$ cat src/rtl/qos_pkg.sv
// Shared types and constants for the QoS dequeue scheduler.
package qos_pkg;

  localparam int unsigned NUM_BUFFERS = 4;
  localparam int unsigned COUNT_W     = 12;

  // Default per-round dequeue credits, buffer 1 (index 0) first.
  localparam int unsigned DEF_WEIGHT0 = 4;
  localparam int unsigned DEF_WEIGHT1 = 3;
  localparam int unsigned DEF_WEIGHT2 = 2;
  localparam int unsigned DEF_WEIGHT3 = 1;

  typedef enum logic [1:0] {
    IDLE,
    SELECT,
    REQ
  } state_e;

  typedef logic [1:0] buf_idx_t;

  function automatic logic [NUM_BUFFERS-1:0] idx_to_onehot(buf_idx_t idx);
    logic [NUM_BUFFERS-1:0] oh;
    oh      = '0;
    oh[idx] = 1'b1;
    return oh;
  endfunction

endpackage

$ cat src/rtl/qos_tick_timer.sv
// Free-running tick generator: one-cycle pulse every TICK_CYCLES cycles while enabled.
module qos_tick_timer #(
  parameter int unsigned TICK_CYCLES = 150000000
) (
  input  logic clock_50,
  input  logic reset,
  input  logic enable,
  output logic tick
);

  localparam int unsigned CntW = (TICK_CYCLES > 1) ? $clog2(TICK_CYCLES) : 1;
  localparam logic [CntW-1:0] CntMax = CntW'(TICK_CYCLES - 1);

  logic [CntW-1:0] cnt_q, cnt_d;

  // Count while enabled, wrap at the terminal value; disabled holds at zero.
  always_comb begin
    cnt_d = cnt_q;
    if (!enable) begin
      cnt_d = '0;
    end else if (cnt_q == CntMax) begin
      cnt_d = '0;
    end else begin
      cnt_d = cnt_q + CntW'(1);
    end
  end

  // Counter register with synchronous reset.
  always_ff @(posedge clock_50) begin
    if (reset) begin
      cnt_q <= '0;
    end else begin
      cnt_q <= cnt_d;
    end
  end

  assign tick = enable && (cnt_q == CntMax);

endmodule

$ cat src/rtl/qos_scheduler.sv
// Weighted round-robin dequeue scheduler over four packet buffers.
// Optional per-buffer served counters are built when QOS_SCHED_STATS_EN is defined.
module qos_scheduler
  import qos_pkg::*;
#(
  parameter int unsigned TICK_CYCLES = 150000000,
  parameter int unsigned WEIGHT0     = DEF_WEIGHT0,
  parameter int unsigned WEIGHT1     = DEF_WEIGHT1,
  parameter int unsigned WEIGHT2     = DEF_WEIGHT2,
  parameter int unsigned WEIGHT3     = DEF_WEIGHT3,
  parameter int unsigned ACK_TIMEOUT = 16
) (
  input  logic                   clock_50,
  input  logic                   reset,
  input  logic                   enable,
  input  logic [NUM_BUFFERS-1:0] buf_empty,
  input  logic                   pop_ack,
  output logic                   pop_req,
  output logic [1:0]             pop_sel,
  output logic [NUM_BUFFERS-1:0] last_served,
  output logic                   busy,
  output logic                   timeout_err
`ifdef QOS_SCHED_STATS_EN
  ,
  output logic [COUNT_W-1:0]     served_count0,
  output logic [COUNT_W-1:0]     served_count1,
  output logic [COUNT_W-1:0]     served_count2,
  output logic [COUNT_W-1:0]     served_count3
`endif
);

  localparam int unsigned WaitW = $clog2(ACK_TIMEOUT + 1);
  localparam logic [WaitW-1:0] WaitMax = WaitW'(ACK_TIMEOUT - 1);

  logic tick;

  qos_tick_timer #(
    .TICK_CYCLES(TICK_CYCLES)
  ) u_tick_timer (
    .clock_50(clock_50),
    .reset   (reset),
    .enable  (enable),
    .tick    (tick)
  );

  logic [2:0] weight [NUM_BUFFERS];
  assign weight[0] = 3'(WEIGHT0);
  assign weight[1] = 3'(WEIGHT1);
  assign weight[2] = 3'(WEIGHT2);
  assign weight[3] = 3'(WEIGHT3);

  state_e                 state_q, state_d;
  logic [2:0]             credit_q [NUM_BUFFERS];
  logic [2:0]             credit_d [NUM_BUFFERS];
  buf_idx_t               ptr_q, ptr_d;
  buf_idx_t               pop_sel_q, pop_sel_d;
  logic [NUM_BUFFERS-1:0] last_served_q, last_served_d;
  logic                   timeout_err_q, timeout_err_d;
  logic [WaitW-1:0]       wait_q, wait_d;
`ifdef QOS_SCHED_STATS_EN
  logic [COUNT_W-1:0]     served_q [NUM_BUFFERS];
  logic [COUNT_W-1:0]     served_d [NUM_BUFFERS];
`endif

  logic     cred_found, any_found, sel_valid;
  buf_idx_t cred_idx, first_idx, idx;
  logic     timed_out;

  // Candidate search: cyclic from ptr for credit, and fallback first non-empty from 0.
  always_comb begin
    cred_found = 1'b0;
    cred_idx   = '0;
    any_found  = 1'b0;
    first_idx  = '0;
    idx        = '0;
    for (int k = 0; k < NUM_BUFFERS; k++) begin
      idx = ptr_q + buf_idx_t'(k);
      if (!cred_found && !buf_empty[idx] && (credit_q[idx] != 3'd0)) begin
        cred_found = 1'b1;
        cred_idx   = idx;
      end
      if (!any_found && !buf_empty[k]) begin
        any_found = 1'b1;
        first_idx = buf_idx_t'(k);
      end
    end
    sel_valid = cred_found || any_found;
  end

  assign timed_out = (wait_q == WaitMax);

  // FSM state register.
  always_ff @(posedge clock_50) begin
    if (reset) begin
      state_q <= IDLE;
    end else begin
      state_q <= state_d;
    end
  end

  // FSM next-state; ticks seen outside IDLE are simply dropped.
  always_comb begin
    state_d = state_q;
    unique case (state_q)
      IDLE:    if (tick && (buf_empty != '1)) state_d = SELECT;
      SELECT:  state_d = sel_valid ? REQ : IDLE;
      REQ:     if (pop_ack || timed_out) state_d = IDLE;
      default: state_d = IDLE;
    endcase
  end

  // FSM outputs.
  always_comb begin
    pop_req = (state_q == REQ);
    busy    = (state_q != IDLE);
  end

  // Datapath next-state: credit bookkeeping, selection latch, ack/timeout handling.
  always_comb begin
    credit_d      = credit_q;
    ptr_d         = ptr_q;
    pop_sel_d     = pop_sel_q;
    last_served_d = last_served_q;
    timeout_err_d = timeout_err_q;
    wait_d        = wait_q;
`ifdef QOS_SCHED_STATS_EN
    served_d      = served_q;
`endif
    unique case (state_q)
      SELECT: begin
        wait_d = '0;
        if (cred_found) begin
          credit_d[cred_idx] = credit_q[cred_idx] - 3'd1;
          ptr_d              = cred_idx;
          pop_sel_d          = cred_idx;
        end else if (any_found) begin
          // Round exhausted: start a fresh round from buffer 1.
          for (int i = 0; i < NUM_BUFFERS; i++) credit_d[i] = weight[i];
          credit_d[first_idx] = weight[first_idx] - 3'd1;
          ptr_d               = first_idx;
          pop_sel_d           = first_idx;
        end
      end
      REQ: begin
        if (pop_ack) begin
          last_served_d = idx_to_onehot(pop_sel_q);
`ifdef QOS_SCHED_STATS_EN
          if (served_q[pop_sel_q] != '1) begin
            served_d[pop_sel_q] = served_q[pop_sel_q] + COUNT_W'(1);
          end
`endif
        end else if (timed_out) begin
          // Spent credit is intentionally not refunded.
          timeout_err_d = 1'b1;
        end else begin
          wait_d = wait_q + WaitW'(1);
        end
      end
      default: ;
    endcase
  end

  // Datapath registers with synchronous reset.
  always_ff @(posedge clock_50) begin
    if (reset) begin
      for (int i = 0; i < NUM_BUFFERS; i++) credit_q[i] <= weight[i];
      ptr_q         <= '0;
      pop_sel_q     <= '0;
      last_served_q <= '0;
      timeout_err_q <= 1'b0;
      wait_q        <= '0;
`ifdef QOS_SCHED_STATS_EN
      for (int i = 0; i < NUM_BUFFERS; i++) served_q[i] <= '0;
`endif
    end else begin
      credit_q      <= credit_d;
      ptr_q         <= ptr_d;
      pop_sel_q     <= pop_sel_d;
      last_served_q <= last_served_d;
      timeout_err_q <= timeout_err_d;
      wait_q        <= wait_d;
`ifdef QOS_SCHED_STATS_EN
      served_q      <= served_d;
`endif
    end
  end

  assign pop_sel     = pop_sel_q;
  assign last_served = last_served_q;
  assign timeout_err = timeout_err_q;
`ifdef QOS_SCHED_STATS_EN
  assign served_count0 = served_q[0];
  assign served_count1 = served_q[1];
  assign served_count2 = served_q[2];
  assign served_count3 = served_q[3];
`endif

endmodule

$ cat config.mk
export PLATFORM = asap7
export DESIGN_NAME = qos_scheduler
export DESIGN_NICKNAME = d
export VERILOG_FILES = /design/src/rtl/qos_pkg.sv /design/src/rtl/qos_tick_timer.sv /design/src/rtl/qos_scheduler.sv
export SDC_FILE = /design/constraint.sdc
export NUM_CORES = 1
export LEC_CHECK = 0
export CAP_MARGIN = 40
export CORE_MARGIN = 2.5
export CORE_UTILIZATION = 57
export CORNER = BC
export CTS_CLUSTER_DIAMETER = 50
export CTS_CLUSTER_SIZE = 14
export DETAILED_ROUTE_END_ITERATION = 16
export DONT_BUFFER_PORTS = 1
export PLACE_DENSITY = 0.86
export SYNTH_ARGS = -nofsm -noshare
export SYNTH_HDL_FRONTEND = slang
export SYNTH_HIERARCHICAL = 1
export SYNTH_MINIMUM_KEEP_SIZE = 0
export SYNTH_SLANG_ARGS = --single-unit
$ cat constraint.sdc
# times in ps, capacitances in fF
create_clock -name clock_50 -period 270 [get_ports clock_50]
set_clock_uncertainty 20 [all_clocks]
set_input_delay 13.5 -clock clock_50 [delete_from_list [all_inputs] [get_ports clock_50]]
set_output_delay 13.5 -clock clock_50 [all_outputs]
set_load 0.5 [all_outputs]
== Word level (Yosys, flattened, before mapping) ==
Cells that the tools add are included.
Word-level totals
  output and inout port bits: 9
  register bits after elaboration: 54
  logic and storage cells: 152
Operators by class
  muxes and demuxes: 59
  equality and inequality tests: 9
  $add $sub $neg: 7
  reduce and logical (&&, ||, !) cells: 43
  order comparisons: 13
  bitwise logic cells: 11
Operators with widths (number)
  $mux W3: 14
  $bmux W3 S2: 6
  $add A28 B1 Y28 const B: 1
  $eq A28 B28 Y1 const B: 1
  $mux W12: 2
  $mux W2: 11
  $ge A3 B3 Y1 const B: 6
  $not A2 Y3: 6
  $logic_and A1 B1 Y1: 15
  $mux W1: 14
  $bwmux W12: 1
  $demux W3 S2: 2
  $logic_not A1 Y1: 12
  $lt A2 B3 Y1 const B: 4
  $reduce_bool A3 Y1: 4
  $mux W5: 2
  $pmux W5 S2: 1
  $bmux W1 S2: 4
  $and A7 B7 Y7: 1
  $lt A3 B1 Y1 const B: 2
  $ne A2 B2 Y1 const B: 3
  $pmux W2 S3: 1
  $reduce_and A2 Y1: 3
  $reduce_and A3 Y1: 2
  other kinds (18): 24

== Logic depth before layout (Yosys ltp) ==
Gate-level depths: netlist (run 1).
  word-level depth: 26
  mapped depth: 11
  gate-level depth less buffers: 9

== By module ==
Netlist (run 1), hierarchy kept.
Modules (own cells, without submodules)
  qos_scheduler: cells each 236, seq. area each 7.582 µm², instances 1, area an instance 27.644 µm²
  qos_tick_timer: cells each 131, seq. area each 8.165 µm², instances 1, area an instance 18.721 µm²

== Worst setup path before layout (run 1) ==
OpenSTA, ideal clock, no wires.
  kind: reg2reg
  start point: reg credit_q[0] (netlist bit)
  end point: reg credit_q[11] (netlist bit)
  data required time: 235.0 ps
  arrival time: 252.2 ps
  library setup time: 15.0 ps
  stages on the path, launching flop included: 11
  path slack: -17.2 ps
  period minus slack after synthesis: 287.2 ps
  cell sequence: DFFHQNx1 -> AND3x4 -> NOR2x2 -> AO32x1 -> OR4x1 -> OA211x2 -> BUFx6f -> NAND2x2 -> OA21x2 -> AND5x1 -> OA21x2
Between the ends
  cells in the longest elaborated chain, start to end: 25
Ends and longest elaborated chain
  start: declaration: RTL line qos_scheduler.sv:53  | logic [2:0] credit_q [NUM_BUFFERS];
  start signal: assignment: RTL line qos_scheduler.sv:176  | credit_q <= credit_d;
  $bmux W3 S2: RTL line qos_scheduler.sv:78  | if (!cred_found && !buf_empty[idx] && (credit_q[idx] != 3'd0)) begin
  $mux W3 (implied by the code) (2 in a row): RTL line qos_scheduler.sv:78
  $reduce_bool A3 Y1: RTL line qos_scheduler.sv:78
  $logic_and A1 B1 Y1: RTL line qos_scheduler.sv:78
  $mux W1: RTL line qos_scheduler.sv:78
  $logic_not A1 Y1: RTL line qos_scheduler.sv:78
  $logic_and A1 B1 Y1 (2 in a row): RTL line qos_scheduler.sv:78
  $mux W1: RTL line qos_scheduler.sv:78
  (+7 left out)
  $mux W2: RTL line qos_scheduler.sv:78
  $not A2 Y3 (implied by the code): RTL line qos_scheduler.sv:133  | credit_d[cred_idx] = credit_q[cred_idx] - 3'd1;
  $bmux W3 S2, or another cell as far along: RTL line qos_scheduler.sv:133
  $mux W3 (implied by the code) or $logic_and A1 B1 Y1 (tied branches): RTL line qos_scheduler.sv:133
  $mux W3 (implied by the code): RTL line qos_scheduler.sv:133
  $sub A3 B1 Y3 or $demux W3 S2 (tied branches): RTL line qos_scheduler.sv:133
  $bwmux W12: RTL line qos_scheduler.sv:133
  $mux W12: RTL line qos_scheduler.sv:132  | if (cred_found) begin
Several ways; a longest one is shown, not always the timed one. The select of a mux whose other input is x is not followed.
A chain may end at the register's enable or synchronous reset.

== Final worst setup path (run 1) ==
  start point: reg credit_q[10] (netlist bit)
  end point: reg credit_q[11] (netlist bit)
The elaborated chain is that of the path after synthesis.

==> summary.md, run 1 <==
| Metric | Value |
|---|---|
| Post-route non-filler standard cell count | 512 |
| VDD IR-drop max | 0.00391 V |
| Hold path endpoint | credit_q[0]$_SDFFE_PP1P_ |
| Seq. cell area | 15.8 um2 |
| Final hold violation count | 0 |
| Clk pin slew, worst setup/hold paths | 42 ps |
| I/O pin total | 17 |
| Netlist area before placement | 46.4 um2 |
| Die height | 14.0 um |
| Leakage power figure | 37.9 nW |
| Worst Setup Path Type | reg -> reg |
| Count of distinct cell types in the synthesized netlist | 46 |
| Synth Instances | 367 |
| Startpoint types | register |
| Minimum hold slack | 2.98 ps |
| Normalized max-slew margin | 77.6% |
| Aggregate global-route resource usage | 5.69% |
| Antenna viol nets, final | 0 |
| # rows | 32 |
| Layout area overhead | 18.6% |
| Final period demand of the worst path | 284 ps |
| Violations in the final reports | setup timing |
| Actual transition at the worst max-transition pin | 71.6 ps |
| Max-slew violation count | 0 |
| Min-Delay Path Class | in -> reg |
| Wire length of the first global-routing pass | 1520 um |
| Total Wirelength | 943 um |
| Violation count after the first detailed-routing iteration | 86 |
| Number of buffers inserted by port buffering | 0 |
| Post-Syn Nets | 375 |
| Worst-case clock buffer depth | 2 |
| Final count of negative-setup-slack endpoints | 10 |
| Clock latency of the later-clocked register in the worst-skew pair | 46 ps |
| Number of instances on the worst hold path | 5 |
| Drt first pass iters | 4 |
| Clock tree from TritonCTS | done |
| Fin util | 71.0% |
| Net count of the finished layout | 455 |
| Via count | 3661 |
| Avg Cell Area, Syn | 0.126 um2 |
| Endpoint of the lowest-slack register-to-register path | credit_q[11]$_SDFFE_PP1P_ |
| Unrepaired setup endpoints after global routing | true |
| Max-capacitance violation count | 0 |
| Number of vias per cell | 7.15 |
| Post-DP HPWL | 673 um |
| YS warnings | 33 |
| Average wire per standard cell | 1.84 um |
| Fill count | 365 |
| Achievable clock frequency | 3530 MHz |
| Area of the multi-input gates | 27.8 um2 |
| Area enclosed by the die boundary | 197 um2 |
| Core footprint | 77.4 um2 |
| H-tree levels | 2 |
| Result of the run | complete, but fails checks |
| Via count of the first global-routing pass | 3367 |
| Gr ovfl total | 0 |
| Yosys reg bits | 54 |
| DRT M2 WL | 337 um |
| CTS buffer count | 5 |
| Routed wl M4 | 108 um |
| Initial standard-cell utilization of the core | 59.9% |
| Data arrival time at the worst-slack endpoint | 300 ps |
| Worst r2r path cells | 9 |
| Clock root buffer master | BUFx2_ASAP7_75t_R |
| Routability-driven placement congestion ratio | 0.592 |
| Share of the cycle needed by the critical path after routing | 105% |
| Die X-Extent | 14.0 um |
| Portion of the post-synthesis area used by sequential elements | 34.0% |
| Largest net degree at the start of global routing | 20 |
| Cell count after placement | 456 |
| Residual DRC count | 0 |
| Fraction of layout instances using a drive strength above 1 | 39.3% |
| Num Clock Sinks | 54 |
| Kind of end point of the critical path | register |
| Smallest setup slack after layout | -13.6 ps |
| Power per unit of standard cell area | 9370 mW/mm2 |
| M3 WL | 480 um |
| Worst reg-to-reg setup slack | -14 ps |
| Total inserted antenna cells | 0 |
| Worst Path Max Fanout | 6 |
| Required time of the worst setup path | 287 ps |
| Launch instance of the worst min-delay path | buf_empty[3] |
| Tot Pwr | 0.000516 W |
| Worst R2R Start | credit_q[10]$_SDFFE_PP0P_ |
[cells in the final DEF, fill, tap and decap left out, types with 3 or more instances in the layout]
cell type	n
OR3x1_ASAP7_75t_R	27
BUFx3_ASAP7_75t_R	42
AND4x1_ASAP7_75t_R	8
AND3x2_ASAP7_75t_R	3
BUFx2_ASAP7_75t_R	44
OR5x1_ASAP7_75t_R	5
INVx1_ASAP7_75t_R	33
OR4x1_ASAP7_75t_R	12
AND2x2_ASAP7_75t_R	16
DFFHQNx1_ASAP7_75t_R	53
NOR2x1_ASAP7_75t_R	19
OR4x2_ASAP7_75t_R	3
BUFx6f_ASAP7_75t_R	5
AOI22x1_ASAP7_75t_R	3
AO32x1_ASAP7_75t_R	5
AND5x1_ASAP7_75t_R	3
OA21x2_ASAP7_75t_R	9
AND2x4_ASAP7_75t_R	3
AOI21x1_ASAP7_75t_R	8
NAND2x1_ASAP7_75t_R	31
OR2x2_ASAP7_75t_R	9
XOR2x2_ASAP7_75t_R	6
OAI21x1_ASAP7_75t_R	14
AO21x1_ASAP7_75t_R	18
AND3x1_ASAP7_75t_R	27
AO31x2_ASAP7_75t_R	3
OA211x2_ASAP7_75t_R	12
[registers in the layout (all words and copies together) (netlist names)]
register and flops:
u_tick_timer/cnt_q 28, credit_q 12, wait_q 5, last_served 4, pop_sel 2, state_q 2
timeout_err 1
[repair_timing]
action,CTS,global route
pin swaps,6,8
resized for setup,3,4
hold endpoints to repair,54,2
cloned,0,0
hold buffers,39,1
setup buffers,4,6
setup endpoints to repair,10,11
[layer usage]
layer | GRT usage, % | vias to the layer above | part of all wire, %
M1 | - | 1460 | -
M2 | 12.4 | 1947 | 36
M3 | 12.3 | 238 | 51
M4 | 1.49 | 16 | 11
M5 | 0.964 | 0 | 1.7
M6 | 0 | 0 | 0
M7 | 0 | - | 0
[synth_stat cells, drive strengths merged]
cell type | instances | share of area (%)
NAND2 | 32 | 6.2
NOR3 | 1 | 0.63
XOR2 | 6 | 2.1
OAI21 | 14 | 3.5
OA21 | 9 | 2.0
OA222 | 1 | 0.38
AO32 | 5 | 1.3
AO21 | 20 | 3.8
AND5 | 3 | 0.75
DFFHQN | 54 | 34
OR3 | 30 | 5.8
NOR2 | 20 | 3.9
XNOR2 | 3 | 1.1
OR5 | 5 | 1.3
AOI22 | 3 | 0.94
AOI211 | 1 | 0.38
AO222 | 1 | 0.38
OAI22 | 1 | 0.31
AND2 | 19 | 4.0
AND4 | 9 | 2.0
OR2 | 10 | 1.9
BUF | 13 | 2.7
INV | 35 | 3.6
AOI21 | 8 | 2.0
OA31 | 1 | 0.47
OA211 | 12 | 3.0
AO31 | 3 | 1.5
NAND3 | 2 | 0.69
OR4 | 15 | 3.4
AND3 | 31 | 6.2
[metrics by stage]
stage	worst slack (ps)	instance area (um2)	setup TNS, ps
after CTS	-7.99	54.5	-47.6
final	-13.6	55.0	-86.9
after global placement	-8.31	50.5	-37.9
after detailed placement	-11.2	50.5	-64.1
after floorplan	-12.9	46.4	-55.3
after global routing	-17.1	55.0	-142
[kinds of logic (layout without fill, tap and decap cells)]
logic type / after synthesis / count (layout) / share of synthesized area, %
buffers and inverters: 48 / 129 / 6.26
flip-flops: 54 / 54 / 34.0
AO/OA/AOI/OAI: 79 / 79 / 19.9
AND/OR/NAND/NOR: 177 / 177 / 36.7
XOR/XNOR: 9 / 9 / 3.18
[worst max path at each step]
| stage | slack, ps | cells after the start | to | start |
|---|---|---|---|---|
| 6_report | -14 | 9 | credit_q[11]$_SDFFE_PP1P_ | credit_q[10]$_SDFFE_PP0P_ |
| 5_1_grt | -17 | 9 | credit_q[11]$_SDFFE_PP1P_ | credit_q[10]$_SDFFE_PP0P_ |
| 4_1_cts | -8 | 9 | credit_q[11]$_SDFFE_PP1P_ | credit_q[10]$_SDFFE_PP0P_ |
| 3_5_place_dp | -11 | 9 | credit_q[2]$_SDFFE_PP0P_ | credit_q[2]$_SDFFE_PP0P_ |
| 3_3_place_gp | -8 | 9 | credit_q[2]$_SDFFE_PP0P_ | credit_q[2]$_SDFFE_PP0P_ |
| 2_1_floorplan | -13 | 10 | credit_q[11]$_SDFFE_PP1P_ | credit_q[1]$_SDFFE_PP0P_ |
[final cells by class]
cell class | instances | area share [%]
Clock buffer | 5 | 0.663
Inverter | 35 | 2.99
Sequential cell | 54 | 28.7
Clock inverter | 3 | 0.636
Tap cell | 64 | 3.39
Timing Repair Buffer | 86 | 13.2
Multi-Input combinational cell | 265 | 50.5
[power breakdown]
| group | leakage [nW] | switching, W | total, W | internal [W] |
|---|---|---|---|---|
| combinational | 28.7 | 0.0000314 | 0.0000627 | 0.0000313 |
| clock | 0.511 | 0.000112 | 0.000151 | 0.0000388 |
| sequential | 8.72 | 0.000000857 | 0.000302 | 0.000301 |
[worst max-delay path, cell delays in order, from the launching register on]
cell and delay [ps]:
DFFHQNx1_ASAP7_75t_R 48, NAND3x1_ASAP7_75t_R 26, AND3x1_ASAP7_75t_R 23, AO21x1_ASAP7_75t_R 16, OA31x2_ASAP7_75t_R 23, OA211x2_ASAP7_75t_R 29
AO222x2_ASAP7_75t_R 25, OA21x2_ASAP7_75t_R 19, AND5x1_ASAP7_75t_R 27, OA21x2_ASAP7_75t_R 17
Note: power is estimated with default switching activity, not from simulation.
==> run 2, diff against run 1 <==
- PLACE_DENSITY: 0.86 -> 0.84
==> run 2 against run 1 <==
  * The run ends with hold timing, setup timing unresolved
  * Design area up 1.1%
  * Cell count increased by 1.6%
  * Routed wire length grew 12%
  * Sequential power barely moved
  * Setup slack got worse by 6.2 ps
  * Largest power group unchanged
==> summary.md, run 2 (same netlist as run 1, synthesis figures left out) <==
| Metric | Value |
|---|---|
| Final setup TNS | -148 ps |
| Clk pin slew, worst setup/hold paths | 43 ps |
| Total inserted antenna cells | 0 |
| Aggregate global-route resource usage | 6.53% |
| Leakage power figure | 38.6 nW |
| Wire length of the first global-routing pass | 1720 um |
| Kind of end point of the critical path | register |
| Worst-case clock buffer depth | 2 |
| Fraction of layout instances using a drive strength above 1 | 41.2% |
| I/O pin total | 17 |
| Commonest non-fill, non-tap cell in the layout | BUFx2_ASAP7_75t_R |
| Launch instance of the worst min-delay path | reset |
| Most frequent cells in the layout | 55 x BUFx2_ASAP7_75t_R, 51 x DFFHQNx1_ASAP7_75t_R, 40 x BUFx3_ASAP7_75t_R |
| # rows | 32 |
| Max-slew violation count | 0 |
| Largest registers | u_tick_timer/cnt_q x28, credit_q x12, wait_q x5 |
| Fill count | 304 |
| Drt first pass iters | 5 |
| Tot Pwr | 0.000508 W |
| Cell count after placement | 453 |
| Actual transition at the worst max-transition pin | 57.0 ps |
| Number of instances on the worst hold path | 1 |
| Worst Path Max Fanout | 6 |
| Register with the most flip-flops | u_tick_timer/cnt_q |
| Result of the run | complete, but fails checks |
| Data arrival time at the worst-slack endpoint | 315 ps |
| Violations in the final reports | hold timing, setup timing |
| Clock root buffer master | BUFx2_ASAP7_75t_R |
| Via count of the first global-routing pass | 3597 |
| Switching power | 0.000143 W |
| Die X-Extent | 14.0 um |
| Final count of negative-setup-slack endpoints | 14 |
| Final period demand of the worst path | 290 ps |
| Number of buffers inserted by port buffering | 0 |
| Normalized max-slew margin | 82.2% |
| Internal power | 0.000365 W |
| Area of the multi-input gates | 27.9 um2 |
| Final hold violation count | 12 |
| Layout area overhead | 20.0% |
| Required time of the worst setup path | 295 ps |
| Clock tree from TritonCTS | done |
| Post-route non-filler standard cell count | 520 |
| Worst reg-to-reg setup slack | -20 ps |
| Worst Setup Path Type | reg -> reg |
| Average wire per standard cell | 2.02 um |
| Slowest library cell on the worst path | DFFHQNx2_ASAP7_75t_R |
| Largest register FFs | 28 |
| Unrepaired setup endpoints after global routing | true |
| H-tree levels | 2 |
| Net count of the finished layout | 463 |
| Antenna viol nets, final | 0 |
| Min-Delay Path Class | in -> reg |
| Start point of the critical path | pop_sel[0]$_SDFFE_PP0P_ |
| Initial standard-cell utilization of the core | 59.9% |
| Gr ovfl total | 0 |
| CTS buffer count | 5 |
| Die height | 14.0 um |
| Worst slack, placed | -19.2 ps |
| Number of vias per cell | 7.29 |
| Worst r2r path cells | 9 |
| Largest net degree at the start of global routing | 21 |
| Residual DRC count | 0 |
| Logic gate share of total power | 11.5% |
| Max incr delay on CP | 64 ps |
| Smallest setup slack after layout | -19.8 ps |
| Cell chain of the critical path | BUFx6f, OR3x1, OAI21x1, OR4x1, OA211x2, AO222x2, OA21x2, XNOR2x1, AO32x1 |
| Startpoint types | register |
| Clock latency of the later-clocked register in the worst-skew pair | 48 ps |
| Area enclosed by the die boundary | 197 um2 |
| Share of the cycle needed by the critical path after routing | 107% |
| VDD IR-drop max | 0.00289 V |
| Switching Fraction | 28.1% |
| Seq. cell area | 15.8 um2 |
| Hold path endpoint | credit_q[1]$_SDFFE_PP0P_ |
| Worst R2R Start | pop_sel[0]$_SDFFE_PP0P_ |
| Routability-driven placement congestion ratio | 0.588 |
| Achievable clock frequency | 3450 MHz |
| Power share of the sequential group | 59.4% |
| Via count | 3793 |
| Max-capacitance violation count | 0 |
| Post-DP HPWL | 672 um |
| Minimum hold slack | -57.5 ps |
| Violation count after the first detailed-routing iteration | 88 |
| Power per unit of standard cell area | 9130 mW/mm2 |
| Core footprint | 77.4 um2 |
| Total Wirelength | 1050 um |
| Num Clock Sinks | 54 |
| Endpoint of the lowest-slack register-to-register path | credit_q[8]$_SDFFE_PP0P_ |
| Power share of the clock group | 29.1% |
==> run 2: layout make-up <==
| class | instances | share of cell area (%) |
|---|---|---|
| multi-input combinational | 265 | 50.2 |
| sequential | 54 | 28.4 |
| timing repair buffer | 94 | 13.9 |
| tap | 64 | 3.35 |
| inverter | 35 | 2.96 |
| clock buffer | 5 | 0.655 |
| clock inverter | 3 | 0.550 |
==> run 2: per-layer routing <==
layer  vias to the layer above  track usage [%]  routed length [um]
M6                           0                0                   0
M3                         304             14.0                 537
M7                           -                0                   0
M4                          28             1.85                 119
M2                        1985             14.1                 371
M5                           0             1.48                  24
M1                        1476                -                   -
==> run 2: power by group through the flow <==
stage	Clock (W)	Combinational [W]	Sequential (W)
after floorplan	0	0.0000405	0.000313
after global placement	0	0.0000458	0.000313
after detailed placement	0	0.0000464	0.000313
after CTS	0.000146	0.0000560	0.000301
after global routing	0.000156	0.0000599	0.000302
final	0.000148	0.0000585	0.000301
==> run 2: worst max-delay path by stage <==
stage               slack [ps]                        end
global route               -19   credit_q[5]$_SDFFE_PP0P_
CTS                        -10   credit_q[8]$_SDFFE_PP0P_
detailed placement         -19   credit_q[2]$_SDFFE_PP0P_
floorplan                  -13  credit_q[11]$_SDFFE_PP1P_
global placement           -14   credit_q[2]$_SDFFE_PP0P_
finish                     -20   credit_q[8]$_SDFFE_PP0P_
==> run 2: timing repair <==
item	in CTS	in global routing
hold buffers	50	1
setup buffers	6	3
gates resized for setup	8	5
setup endpoints to repair	13	25
pin swaps	16	9
endpoints found under the hold margin	54	14
==> run 2: stage by stage <==
step	utilization, %	area [um2]	hold WS (ps)
after floorplan	-	46.4	0.471
after global placement	64.7	50.1	-5.74
after detailed placement	64.7	50.1	-5.56
after CTS	71.4	55.3	-57.5
after global routing	71.8	55.6	-60.9
final	71.8	55.6	-57.5
==> run 2: critical path, delay by kind of cell (launching register included) <==
family,cells,cell delay [ps]
buffers and inverters,1,19
flip-flops,1,64
AND/OR/NAND/NOR,2,41
AO/OA/AOI/OAI,5,120
XOR/XNOR,1,19
